$ cat src/rtl/perceptron_sequencer_if.sv
// Bus between the perceptron sequencer, its image ROM, the weight source and the display side.
// The slave modport is the sequencer's view; the master modport is its environment's view.
interface perceptron_sequencer_if #(
   parameter int NUM_MULTS = 16,
   parameter int ACC_W     = 22
);
   logic                        start;
   logic [7:0]                  image_address;
   logic [8*NUM_MULTS-1:0]      weights_flat;
   logic [7:0]                  rom_addr;
   logic [8*NUM_MULTS-1:0]      rom_data;
   logic                        busy;
   logic                        done;
   logic signed [ACC_W-1:0]     dot_sum;
   logic                        prediction;

   modport slave (
      input  start, image_address, weights_flat, rom_data,
      output rom_addr, busy, done, dot_sum, prediction
   );

   modport master (
      output start, image_address, weights_flat, rom_data,
      input  rom_addr, busy, done, dot_sum, prediction
   );
endinterface

$ cat src/rtl/perceptron_sequencer.sv
// Sequenced perceptron: fetches one ROM row and folds all pixel*weight products through one
// shared 8x8 multiplier, then adds the bias and thresholds the signed sum.
module perceptron_sequencer #(
   parameter int                      NUM_MULTS  = 16,
   parameter int                      ACC_W      = 22,
   parameter logic signed [ACC_W-1:0] BIAS       = 22'sd2048,
   parameter bit                      AUTO_START = 1'b0
) (
   input logic                   clk_12MHz,
   input logic                   rst_n,
   perceptron_sequencer_if.slave bus
);

   localparam int ROW_W = 8 * NUM_MULTS;
   localparam int IDX_W = $clog2(NUM_MULTS);
   localparam logic [IDX_W-1:0] LAST_IDX = IDX_W'(NUM_MULTS - 1);

   typedef enum logic [2:0] {
      S_IDLE,
      S_ADDR,
      S_LOAD,
      S_MAC,
      S_BIAS,
      S_DONE
   } state_t;

   state_t                  state_q, state_d;
   logic [7:0]              rom_addr_q, rom_addr_d;
   logic [ROW_W-1:0]        pix_q, pix_d;
   logic [ROW_W-1:0]        wgt_q, wgt_d;
   logic signed [ACC_W-1:0] acc_q, acc_d;
   logic [IDX_W-1:0]        idx_q, idx_d;
   logic signed [ACC_W-1:0] dot_sum_q, dot_sum_d;
   logic                    prediction_q, prediction_d;

   logic                    start_ok;
   logic signed [16:0]      product;
   logic signed [ACC_W-1:0] biased;

   always_comb begin
      state_d      = state_q;
      rom_addr_d   = rom_addr_q;
      pix_d        = pix_q;
      wgt_d        = wgt_q;
      acc_d        = acc_q;
      idx_d        = idx_q;
      dot_sum_d    = dot_sum_q;
      prediction_d = prediction_q;

      start_ok = bus.start || (AUTO_START && (bus.image_address != rom_addr_q));
      // Pixel is unsigned, so widen with a zero before the signed multiply.
      product  = $signed({1'b0, pix_q[7:0]}) * $signed(wgt_q[7:0]);
      biased   = acc_q + BIAS;

      case (state_q)
         S_IDLE, S_DONE: begin
            state_d = S_IDLE;
            if (start_ok) begin
               rom_addr_d = bus.image_address;
               state_d    = S_ADDR;
            end
         end
         S_ADDR: state_d = S_LOAD;
         S_LOAD: begin
            pix_d   = bus.rom_data;
            wgt_d   = bus.weights_flat;
            acc_d   = '0;
            idx_d   = '0;
            state_d = S_MAC;
         end
         S_MAC: begin
            acc_d = acc_q + {{(ACC_W-17){product[16]}}, product};
            pix_d = pix_q >> 8;
            wgt_d = wgt_q >> 8;
            idx_d = idx_q + 1'b1;
            if (idx_q == LAST_IDX) begin
               state_d = S_BIAS;
            end
         end
         S_BIAS: begin
            acc_d        = biased;
            dot_sum_d    = biased;
            prediction_d = !biased[ACC_W-1] && (biased != '0);
            state_d      = S_DONE;
         end
         default: state_d = S_IDLE;
      endcase
   end

   always_ff @(posedge clk_12MHz) begin
      if (!rst_n) begin
         state_q      <= S_IDLE;
         rom_addr_q   <= '0;
         pix_q        <= '0;
         wgt_q        <= '0;
         acc_q        <= '0;
         idx_q        <= '0;
         dot_sum_q    <= '0;
         prediction_q <= 1'b0;
      end else begin
         state_q      <= state_d;
         rom_addr_q   <= rom_addr_d;
         pix_q        <= pix_d;
         wgt_q        <= wgt_d;
         acc_q        <= acc_d;
         idx_q        <= idx_d;
         dot_sum_q    <= dot_sum_d;
         prediction_q <= prediction_d;
      end
   end

   assign bus.rom_addr   = rom_addr_q;
   assign bus.busy       = (state_q == S_ADDR) || (state_q == S_LOAD) ||
                           (state_q == S_MAC)  || (state_q == S_BIAS);
   assign bus.done       = (state_q == S_DONE);
   assign bus.dot_sum    = dot_sum_q;
   assign bus.prediction = prediction_q;

endmodule

$ cat src/flat_wrapper.sv
// flat-port wrapper written by rule: the top's interface ports become plain ports
module perceptron_sequencer_flat 
#(
   parameter int                      NUM_MULTS  = 16,
   parameter int                      ACC_W      = 22,
   parameter logic signed [ACC_W-1:0] BIAS       = 22'sd2048,
   parameter bit                      AUTO_START = 1'b0
)
  (clk_12MHz, rst_n, bus_start, bus_image_address, bus_weights_flat, bus_rom_data, bus_rom_addr, bus_busy, bus_done, bus_dot_sum, bus_prediction);
  perceptron_sequencer_if #(.NUM_MULTS(NUM_MULTS), .ACC_W(ACC_W)) bus_i ();
  input logic clk_12MHz;
  input logic rst_n;
  input wire logic [$bits(bus_i.start)-1:0] bus_start;
  input wire logic [$bits(bus_i.image_address)-1:0] bus_image_address;
  input wire logic [$bits(bus_i.weights_flat)-1:0] bus_weights_flat;
  input wire logic [$bits(bus_i.rom_data)-1:0] bus_rom_data;
  output wire logic [$bits(bus_i.rom_addr)-1:0] bus_rom_addr;
  output wire logic [$bits(bus_i.busy)-1:0] bus_busy;
  output wire logic [$bits(bus_i.done)-1:0] bus_done;
  output wire logic [$bits(bus_i.dot_sum)-1:0] bus_dot_sum;
  output wire logic [$bits(bus_i.prediction)-1:0] bus_prediction;
  assign bus_i.start = bus_start;
  assign bus_i.image_address = bus_image_address;
  assign bus_i.weights_flat = bus_weights_flat;
  assign bus_i.rom_data = bus_rom_data;
  assign bus_rom_addr = bus_i.rom_addr;
  assign bus_busy = bus_i.busy;
  assign bus_done = bus_i.done;
  assign bus_dot_sum = bus_i.dot_sum;
  assign bus_prediction = bus_i.prediction;
  perceptron_sequencer #(.NUM_MULTS(NUM_MULTS), .ACC_W(ACC_W), .BIAS(BIAS), .AUTO_START(AUTO_START)) u_core (.clk_12MHz(clk_12MHz), .rst_n(rst_n), .bus(bus_i));
endmodule
$ cat config.mk
export PLATFORM = asap7
export DESIGN_NAME = perceptron_sequencer_flat
export DESIGN_NICKNAME = d
export VERILOG_FILES = /design/src/rtl/perceptron_sequencer_if.sv /design/src/rtl/perceptron_sequencer.sv /design/src/flat_wrapper.sv
export SDC_FILE = /design/constraint.sdc
export NUM_CORES = 1
export LEC_CHECK = 0
export BUFFER_PORTS_ARGS = -buffer_cell BUFx3_ASAP7_75t_R
export CAP_MARGIN = 20
export CORE_UTILIZATION = 50
export CORNER = BC
export DETAILED_ROUTE_END_ITERATION = 16
export GPL_ROUTABILITY_DRIVEN = 0
export HOLD_SLACK_MARGIN = 6.0
export PLACE_DENSITY = 0.72
export SYNTH_ARGS = -nofsm -noshare
export SYNTH_HDL_FRONTEND = slang
export SYNTH_SLANG_ARGS = --single-unit
$ cat constraint.sdc
# times in ps, capacitances in fF
create_clock -name clk_12MHz -period 836 [get_ports clk_12MHz]
set_input_delay 41.8 -clock clk_12MHz [delete_from_list [all_inputs] [get_ports clk_12MHz]]
set_output_delay 41.8 -clock clk_12MHz [all_outputs]
set_load 2 [all_outputs]
==> results.toml, run 1 <==
[placed_design]
post-place-cells = 2247
dp_hpwl_mm = 4.03
worst_slack_after_detailed_placement_ps = 134
post_dp_cell_area_um2 = 292
placement.io_buffers = 299

[clock_network]
total_clock_buffers_created_by_cts = 18
worstSkewPairLatency_ps = 71
clock_sinks = 316
reg_clk_slew_reported_paths_ps = 15
cts_resized = 0
h-tree-depth = 1
cts_hold_buffers = 280
clk_path_buf_depth = 3
postCtsSetupBuffers = 0
clockRootBuffer = "BUFx8"
cts_tree = "built"

[power_and_ir_drop]
p_int_mw = 1.08
total_chip_power_mw = 1.53
relative_contribution_of_combinational_cells_to_total_power_pct = 26.1
p_leak_nw = 194
share_seq_of_total_power_pct = 45.3
clock_power_share_pct = 28.6
power.switching_fraction_pct = 29.3
p_per_area_nw_per_um2 = 4790
worst_ir_drop_vdd_v = 0.00189
p_switching_uw = 449

[routing]
drc = 0
firstDrtPassIters = 4
routed_wirelength_mm = 6.04
wl_m4_um = 455
m3RoutedLength_mm = 3.05
routed_wire_length_per_instance_um = 2.36
via_per_inst = 7.75
route.antenna.remaining_nets = 0
routed-via-count = 19800
drt_iter0_markers = 750
drt-m2-wl_mm = 2.21

[run_status]
run_status = "complete, but fails checks"
violations = "max-slew violations"

[layout]
layout_common_cells = "315 x DFFHQNx1, 304 x BUFx3, 284 x BUFx2"
design_area_um2 = 320
postLayoutCoreUtil_pct = 59.0
nets = 2681
synthToLayoutAreaGrowth_pct = 16.8
num_antenna_cells = 0
fill_cells = 2487
layoutNonFillerInstCount = 2559
layout.cells.most_common = "DFFHQNx1"
drive_above_1_share_pct = 47.8

[synthesis]
synthAdderAreaFrac_pct = 4.03
synth.avg_cell_area_um2 = 0.140
synthXorXnorAreaFrac_pct = 4.12
mappedNetlistArea_um2 = 274
async_reset_ff_share_pct = 0
netlist_instances = 1957
synthSimpleGateAreaFrac_pct = 17.7
area_fraction_of_the_dominant_cell_type_after_synthesis_pct = 33.7
netlist-cell-type-count = 48
proportion_of_synthesized_chip_area_in_sequential_cells_pct = 33.7
yosys_register_bits = 316
post-synth-top-area-cell = "DFFHQNx1"
synth_comb_area_leader = "compound AO/OA/AOI/OAI gates"
synth_compound_area_share_pct = 33.2
synth.top_cells.by_area = "DFFHQNx1 34%, AOI211x1 15%, OA211x2 12%, NAND2x1 9.0%, BUFx2 4.7%"
syn_nets = 2262
yosysWarnings = 1
dominantRegCellSynth = "DFFHQNx1"

[floorplan]
placeableCoreArea_um2 = 542
initial_utilization_pct = 50.5
floorplan.die.height_um = 25.4
overall_die_width_um = 25.4
area_of_the_die_um2 = 645
design.portCount = 300
num_rows = 86

[sta]
worst-slew-pin-transition_ps = 399
setup_total_negative_slack_ps = 0
max_clock_freq_ghz = 1.43
finalCriticalPeriod_ps = 701
slew_viol_final = 55
finalHoldViolCount = 0
period_share_pct = 83.9
worst_slew_margin_rel_pct = -24.7
fin_worst_skew_ps = 9.40
timing.hold.ws_ps = 8.25
setup_slack_ps = 135
setup_repair_after_global_routing_missed_its_margin = "false"
final-setup-viol-count = 0

[run]
drv_cap = 0

[worst_setup_path]
crit_path_max_fanout = 12
crit_chain = "NOR2x1 -> NAND2x1 -> INVx1 -> FAx1 -> XOR2x2 -> FAx1 -> NOR2x1 -> FAx1 -> INVx1 -> FAx1 -> FAx1 -> FAx1 -> AO22x1 -> AO31x2 -> MAJx2 -> MAJx2 -> MAJx2 -> OA211x2 -> AO32x1 -> OA211x2 -> XNOR2x1 -> AO21x2"
critical_path_required_time_ps = 898
cpLargestDelayFamily = "adder cells"
crit_top_cell = "FAx1"
setup.worst_path.start_class = "flop"
peak_per_stage_delay_on_the_critical_path_ps = 70
timing_worst_setup_path_type = "flop to flop"
timing.critical_path.buf_inv = 2
crit_path_top_delay_cell = "DFFHQNx1"
critical_path_sink_type = "flop"
worst_ep_arrival_time_ps = 763

[global_route]
grt_first_pass_wirelength_mm = 9.51
gr-usage-m3_pct = 23.0
grt_use_total_pct = 11.1
largest_net_degree_at_the_start_of_global_routing = 148
first_global_vias = 19100
groute.layer.m2.usage_pct = 24.7
grtUsagem4_pct = 2.32
gr-max-usage-layer = "M2"
grt-ovfl-total = 0

[min_path]
worstHoldPathType = "primary input to flop"
worst register-to-register path: cells and delay by family, from the launching register on:
kind	cells	stage delay [ps]
buffers and inverters	2	31
AOI/OAI and AO/OA	6	136
xor gates and xnor gates	2	49
and+or+nand+nor	3	68
adders and majority gates	9	343
DFF	1	70
synthesized netlist by cell type (3+ instances only):
master    number
OR4x1          6
MAJx2         25
FAx1          38
OAI22x1        4
NAND2x1      282
XNOR2x2       46
OA211x2      276
AO221x1        6
OR2x2         24
AOI211x1     241
OR2x4          4
BUFx3          7
DFFHQNx1     316
AND4x1         6
AND3x1        43
OR5x1          3
NAND3x1        3
OR3x1         32
XOR2x2        20
AOI221x1       5
OA21x2        59
XNOR2x1        4
AO31x2         3
AOI21x1        6
INVx1        113
AND2x2        39
OAI21x1       12
BUFx2        178
AO21x1        30
BUFx8          7
OR3x2          5
NOR2x1        90
power by group through the flow:
stage	Combinational (mW)	Clock [mW]	Sequential, mW
floorplan	0.315	0	0.692
detailed placement	0.361	0	0.711
global placement	0.359	0	0.711
finish	0.400	0.437	0.693
global route	0.414	0.458	0.696
CTS	0.392	0.441	0.694
worst paths after layout:
path	startpoint	to	slack, ps	cells past startpoint
max	u_core.pix_q[1]	u_core.acc_q[20]	135	22
min	bus_weights_flat[123]	u_core.wgt_q[123]	8	4
max reg2reg	u_core.pix_q[1]	u_core.acc_q[20]	135	22
min reg2reg	u_core.pix_q[80]	u_core.pix_q[80]	39	1
sequential cells by signal (all words and copies together) (netlist names):
signal	cells
u_core.pix_q	128
u_core.bus.rom_addr	8
u_core.state_q	3
u_core.bus.prediction	1
u_core.bus.dot_sum	22
u_core.idx_q	4
u_core.wgt_q	128
u_core.acc_q	22
metal layers:
layer  vias to the layer above  share of wire, %
M2                       10800                37
M5                           2               5.3
M1                        7707                 -
M4                         273               7.5
M3                        1017                51
M6                           2                 0
M7                           -             0.050
area by class of cell:
cell class	instances	area [µm²]	share of cell area, %
inverters	113	4.97	1.56
repair buffers	593	48.4	15.1
flip-flops and latches	316	92.2	28.8
well taps	172	5.02	1.57
multi-input cells	1334	162	50.6
clock inverters	3	0.496	0.155
clock buffers	28	6.93	2.17
kinds of logic after synthesis:
family | Yosys count
xor+xnor | 70
simple gates | 543
compound gates | 658
fa+ha+maj | 63
flops | 316
buf+inv | 307
Note: power is estimated with default switching activity, not from simulation.
==> run 2, diff against run 1 <==
ABC_AREA = 1   (was unset)
PLACE_DENSITY = 0.73   (was 0.72)
clock period = 670 ps   (was 836 ps; I/O delays follow)
==> run 2 against run 1 <==
Against the previous run:
- die area is 2.6% lower
- largest power group unchanged
- sequential share of layout area is 0.16 points higher
- critical path type unchanged
- synthesized cell count is 12% higher
- sequential cell count stayed put
- setup slack worse by 95 ps
- the run now ends clean
- first-iteration DRC count is 34% lower
==> results.toml, run 2 <==
[run_status]
run_status = "complete, no violations"

[layout]
drive_above_1_share_pct = 40.7
num_antenna_cells = 0
design_area_um2 = 318
layoutNonFillerInstCount = 2879
fill_cells = 2498
largest_registers = "u_core.pix_q: 128 flops, u_core.wgt_q: 128 flops"
layout_common_cells = "387 x INVx1, 322 x BUFx2, 316 x DFFHQNx1"
postLayoutCoreUtil_pct = 60.2
synthToLayoutAreaGrowth_pct = 19.4
nets = 3004
layout.cells.most_common = "INVx1"

[global_route]
grt_use_total_pct = 11.2
first_global_vias = 19000
grt-ovfl-total = 0
grt_first_pass_wirelength_mm = 9.31
largest_net_degree_at_the_start_of_global_routing = 143

[floorplan]
area_of_the_die_um2 = 628
design.portCount = 300
floorplan.die.height_um = 25.1
num_rows = 85
initial_utilization_pct = 50.4
overall_die_width_um = 25.1
placeableCoreArea_um2 = 528

[sta]
worst_slew_margin_rel_pct = 6.93
slew_viol_final = 0
finalHoldViolCount = 0
setup_repair_after_global_routing_missed_its_margin = "false"
finalCriticalPeriod_ps = 631
setup_total_negative_slack_ps = 0
timing.hold.ws_ps = 8.07
final-setup-viol-count = 0
worst-slew-pin-transition_ps = 298
setup_slack_ps = 39.5
period_share_pct = 94.1
max_clock_freq_ghz = 1.59
fin_worst_skew_ps = 5.84

[synthesis]
area_fraction_of_the_dominant_cell_type_after_synthesis_pct = 34.6
post-synth-top-count-cell = "INVx1"
netlist-cell-type-count = 42
synth.avg_cell_area_um2 = 0.121
synth.top_cells.by_area = "DFFHQNx1 35%, AO22x1 12%, AND2x2 9.2%, AO21x1 7.6%, INVx1 6.4%"
top_cell_types_by_occurrence_after_synthesis = "388 x INVx1, 316 x DFFHQNx1, 279 x AND2x2"
yosysWarnings = 1
post-synth-top-area-cell = "DFFHQNx1"
syn_nets = 2503
dominantRegCellSynth = "DFFHQNx1"
mappedNetlistArea_um2 = 266
async_reset_ff_share_pct = 0
proportion_of_synthesized_chip_area_in_sequential_cells_pct = 34.6
netlist_instances = 2198
yosys_register_bits = 316

[worst_setup_path]
timing_worst_setup_path_type = "flop to flop"
reg2reg_slack_ps = 39
critical_path_sink_type = "flop"
rr_endpoint = "u_core.acc_q[17]"
crit_path_top_delay_cell = "FAx1"
critical_path_required_time_ps = 721
setup.worst_path.start_class = "flop"
crit-reg2reg-launch = "u_core.pix_q[2]"
peak_per_stage_delay_on_the_critical_path_ps = 61
crit_top_cell = "INVx1"
crit_chain = "INVx1 -> NOR2x1 -> FAx1 -> INVx1 -> FAx1 -> INVx1 -> FAx1 -> INVx1 -> FAx1 -> XOR2x2 -> AND2x2 -> INVx1 -> OAI21x1 -> AOI21x1 -> NOR2x2 -> NAND2x2 -> OAI21x1 -> XOR2x2 -> NAND2x1 -> INVx1 -> AO21x1 -> AOI21x1 -> OAI21x1 -> AOI21x1"
crit_path_max_fanout = 11
worst_ep_arrival_time_ps = 681
ff2ff_path_depth = 24

[placed_design]
worst_slack_after_detailed_placement_ps = 47.8
post-place-cells = 2530
placement.io_buffers = 299
post_dp_cell_area_um2 = 287
dp_hpwl_mm = 4.11

[clock_network]
worstSkewPairLatency_ps = 67
clockRootBuffer = "BUFx8"
clk_path_buf_depth = 3
cts_hold_buffers = 318
total_clock_buffers_created_by_cts = 18
postCtsSetupBuffers = 0
h-tree-depth = 1
clock_sinks = 316
reg_clk_slew_reported_paths_ps = 13
cts_resized = 0
cts_tree = "built"

[routing]
route.antenna.remaining_nets = 0
drc = 0
routed_wire_length_per_instance_um = 2.05
routed_wirelength_mm = 5.89
drt_iter0_markers = 493
firstDrtPassIters = 4
via_per_inst = 6.97
routed-via-count = 20100

[power_and_ir_drop]
p_per_area_nw_per_um2 = 7620
total_chip_power_mw = 2.42
p_leak_nw = 209
worst_ir_drop_vdd_v = 0.00281

[min_path]
hold_end = "u_core.wgt_q[1]"
worstHoldPathType = "primary input to flop"
holdPathStages = 4
min-delay-start = "bus_weights_flat[1]"

[run]
drv_cap = 0
==> run 2: changes by cell type after synthesis, moves of 57 or more <==
cell,delta
OA211x2,-261
AO22x1,+236
NAND2x1,-195
AO21x1,+200
AND2x2,+240
AOI21x1,+57
INVx1,+275
AOI211x1,-240
==> run 2: how the worst max path moves through the flow <==
stage,from,end,slack [ps],cells after the start
2_1_floorplan,u_core.pix_q[2],u_core.acc_q[18],111,27
3_3_place_gp,u_core.pix_q[2],u_core.acc_q[18],63,25
3_5_place_dp,u_core.pix_q[2],u_core.acc_q[21],48,25
4_1_cts,u_core.pix_q[2],u_core.acc_q[17],47,24
5_1_grt,u_core.pix_q[2],u_core.acc_q[17],15,24
6_report,u_core.pix_q[2],u_core.acc_q[17],39,24
==> run 2: critical path: cells and delay by family, from the launching register on <==
kind	cells	cell delay [ps]
adder cells (fa/ha/maj)	4	175
AO/OA/AOI/OAI	7	122
buffers and inverters	6	95
flip-flops	1	58
XOR/XNOR	2	81
AND/OR/NAND/NOR	5	77
==> run 2: area by class of cell <==
class	count	area [µm²]	share of cell area [%]
tap	170	4.96	1.56
multi-input combinational	1340	145	45.6
inverter	394	17.5	5.51
sequential	316	92.1	29.0
clock inverter	2	0.423	0.133
timing repair buffer	629	50.9	16.0
clock buffer	28	7.13	2.24
==> run 2: logic make-up after synthesis <==
logic type	synth area share, %
AOI/OAI and AO/OA	28.9
xor gates and xnor gates	3.50
adders and majority gates	3.06
buffers and inverters	11.0
DFF	34.6
and+or+nand+nor	18.9
==> run 2: power breakdown <==
part | leakage, nW | switching, mW | internal (mW)
combinational | 150 | 0.428 | 0.474
clock | 7.20 | 0.257 | 0.298
sequential | 51.9 | 0.0624 | 0.903
total | 209 | 0.748 | 1.67
==> run 2: layer usage <==
metal,share of wire [%],vias to the layer above,routed length [µm],global-route usage [%]
M7,0,-,0,0
M1,-,8025,-,-
M3,48,1121,2850,22.9
M2,38,10700,2220,26.0
M6,0,0,0,0
M5,3.9,0,228,2.21
M4,10,189,588,3.11
==> run 3, diff against run 2 <==
MAX_ROUTING_LAYER = M5   (was unset)
==> run 3 against run 2 <==
Against the previous run:
- the run now ends with max-slew violations unresolved
- maximum frequency shrank 0.15%
- critical path depth is the same
- via count shrank 0.55%
- setup slack lost 0.93 ps
- clock power shrank 4.1%
- sequential cell count is the same
- sequential power is essentially flat
- critical path type unchanged
- global-route usage grew 3.3 points
- highest routed layer unchanged
- die area is the same
- core utilization shrank 0.10 points
- cell area shrank 0.17%
- clock skew grew 0.069 ps
==> results.toml, run 3 (synthesis results as in run 2) <==
[sta]
fin_worst_skew_ps = 5.91
finalHoldViolCount = 0
worst_slew_margin_rel_pct = -4.61
slew_viol_final = 36
final-setup-viol-count = 0
max_clock_freq_ghz = 1.58
period_share_pct = 94.3
setup_repair_after_global_routing_missed_its_margin = "false"
finalCriticalPeriod_ps = 631
setup_slack_ps = 38.5
worst-slew-pin-transition_ps = 335
setup_total_negative_slack_ps = 0

[min_path]
worstHoldPathType = "primary input to flop"

[placed_design]
dp_hpwl_mm = 4.11
post_dp_cell_area_um2 = 287
post-place-cells = 2531
placement.io_buffers = 299
worst_slack_after_detailed_placement_ps = 40.6

[floorplan]
num_rows = 85
placeableCoreArea_um2 = 528
overall_die_width_um = 25.1
initial_utilization_pct = 50.4
floorplan.die.height_um = 25.1
area_of_the_die_um2 = 628
design.portCount = 300

[power_and_ir_drop]
p_per_area_nw_per_um2 = 7540
worst_ir_drop_vdd_v = 0.00269
p_leak_nw = 209

[layout]
layoutNonFillerInstCount = 2879
largest_registers = "u_core.pix_q: 128 flops, u_core.wgt_q: 128 flops"
fill_cells = 2613
drive_above_1_share_pct = 40.7
design_area_um2 = 317
nets = 3004
layout_common_cells = "387 x INVx1, 321 x BUFx2, 316 x DFFHQNx1"
synthToLayoutAreaGrowth_pct = 19.2
layout.cells.most_common = "INVx1"
postLayoutCoreUtil_pct = 60.1
num_antenna_cells = 0

[routing]
m3RoutedLength_mm = 2.82
drt-m2-wl_mm = 2.29
routed_wire_length_per_instance_um = 2.04
route.antenna.remaining_nets = 0
routed_wirelength_mm = 5.88
drc = 0
firstDrtPassIters = 5
routed-via-count = 20000
wl_m4_um = 555
drt_iter0_markers = 515
via_per_inst = 6.94

[worst_setup_path]
timing_worst_setup_path_type = "flop to flop"
critical_path_sink_type = "flop"
setup.worst_path.start_class = "flop"
critical_path_required_time_ps = 722
worst_ep_arrival_time_ps = 683
crit_path_max_fanout = 11

[clock_network]
total_clock_buffers_created_by_cts = 18
reg_clk_slew_reported_paths_ps = 16
clk_path_buf_depth = 3
clockRootBuffer = "BUFx8"
cts_resized = 0
clock_sinks = 316
cts_tree = "built"
h-tree-depth = 1
worstSkewPairLatency_ps = 67

[run]
drv_cap = 0

[run_status]
violations = "max-slew violations"
run_status = "complete, but fails checks"

[global_route]
grt_first_pass_wirelength_mm = 9.29
grt-ovfl-total = 0
grt_use_total_pct = 14.5
first_global_vias = 19000
largest_net_degree_at_the_start_of_global_routing = 145
-- run 3: what timing repair did --
item	in CTS	in global routing
hold endpoints to repair	262	4
setup buffers	0	0
setup endpoints to repair	0	0
hold buffers	314	4
-- run 3: cell type report --
type	count	area [µm²]	share of cell area (%)
timing repair buffer	629	50.9	16.1
clock inverter	3	0.248	0.0781
clock buffer	27	6.69	2.11
sequential	316	92.1	29.0
inverter	394	17.5	5.52
multi-input combinational	1340	145	45.6
tap	170	4.96	1.56
-- run 3: routing by layer --
| layer | part of all wire [%] | vias to the layer above | global-route usage (%) |
|---|---|---|---|
| M7 | 0 | - | - |
| M6 | 0 | 0 | - |
| M5 | 3.6 | 0 | 2.11 |
| M4 | 9.4 | 204 | 2.90 |
| M3 | 48 | 1109 | 22.7 |
| M2 | 39 | 10600 | 26.4 |
| M1 | - | 8024 | - |
-- run 3: where the power goes --
group	total, mW	internal [mW]	switching, mW
logic	0.895	0.468	0.427
clock network	0.532	0.277	0.254
registers	0.966	0.903	0.0625
total	2.39	1.65	0.743
-- run 3: worst max-delay path, stage by stage, from the launching register on --
cell and delay (ps):
DFFHQNx1 59, INVx1 30, NOR2x1 18, FAx1 34, INVx1 14, FAx1 36, INVx1 17, FAx1 45
INVx1 14, FAx1 62, XOR2x2 41, AND2x2 19, INVx1 8, OAI21x1 13, AOI21x1 16, NOR2x2 13
NAND2x2 10, OAI21x1 36, XOR2x2 41, NAND2x1 18, INVx1 13, AO21x1 21, AOI21x1 12, OAI21x1 12
AOI21x1 9
-- run 3: path summary, 6_finish.rpt --
check | startpoint | to | slack [ps] | cells after the start
setup / recovery | u_core.pix_q[2] | u_core.acc_q[17] | 39 | 24
hold / removal | rst_n | u_core.pix_q[124] | 6 | 2
setup reg to reg | u_core.pix_q[2] | u_core.acc_q[17] | 39 | 24
hold reg to reg | u_core.pix_q[37] | u_core.pix_q[29] | 48 | 2
-- run 3: stage by stage --
step	hold slack, ps	total power, mW
finish	6.01	2.39
global route	6.53	2.46
CTS	6.01	2.40
detailed placement	48.5	1.84
global placement	47.7	1.83
floorplan	44.6	1.74
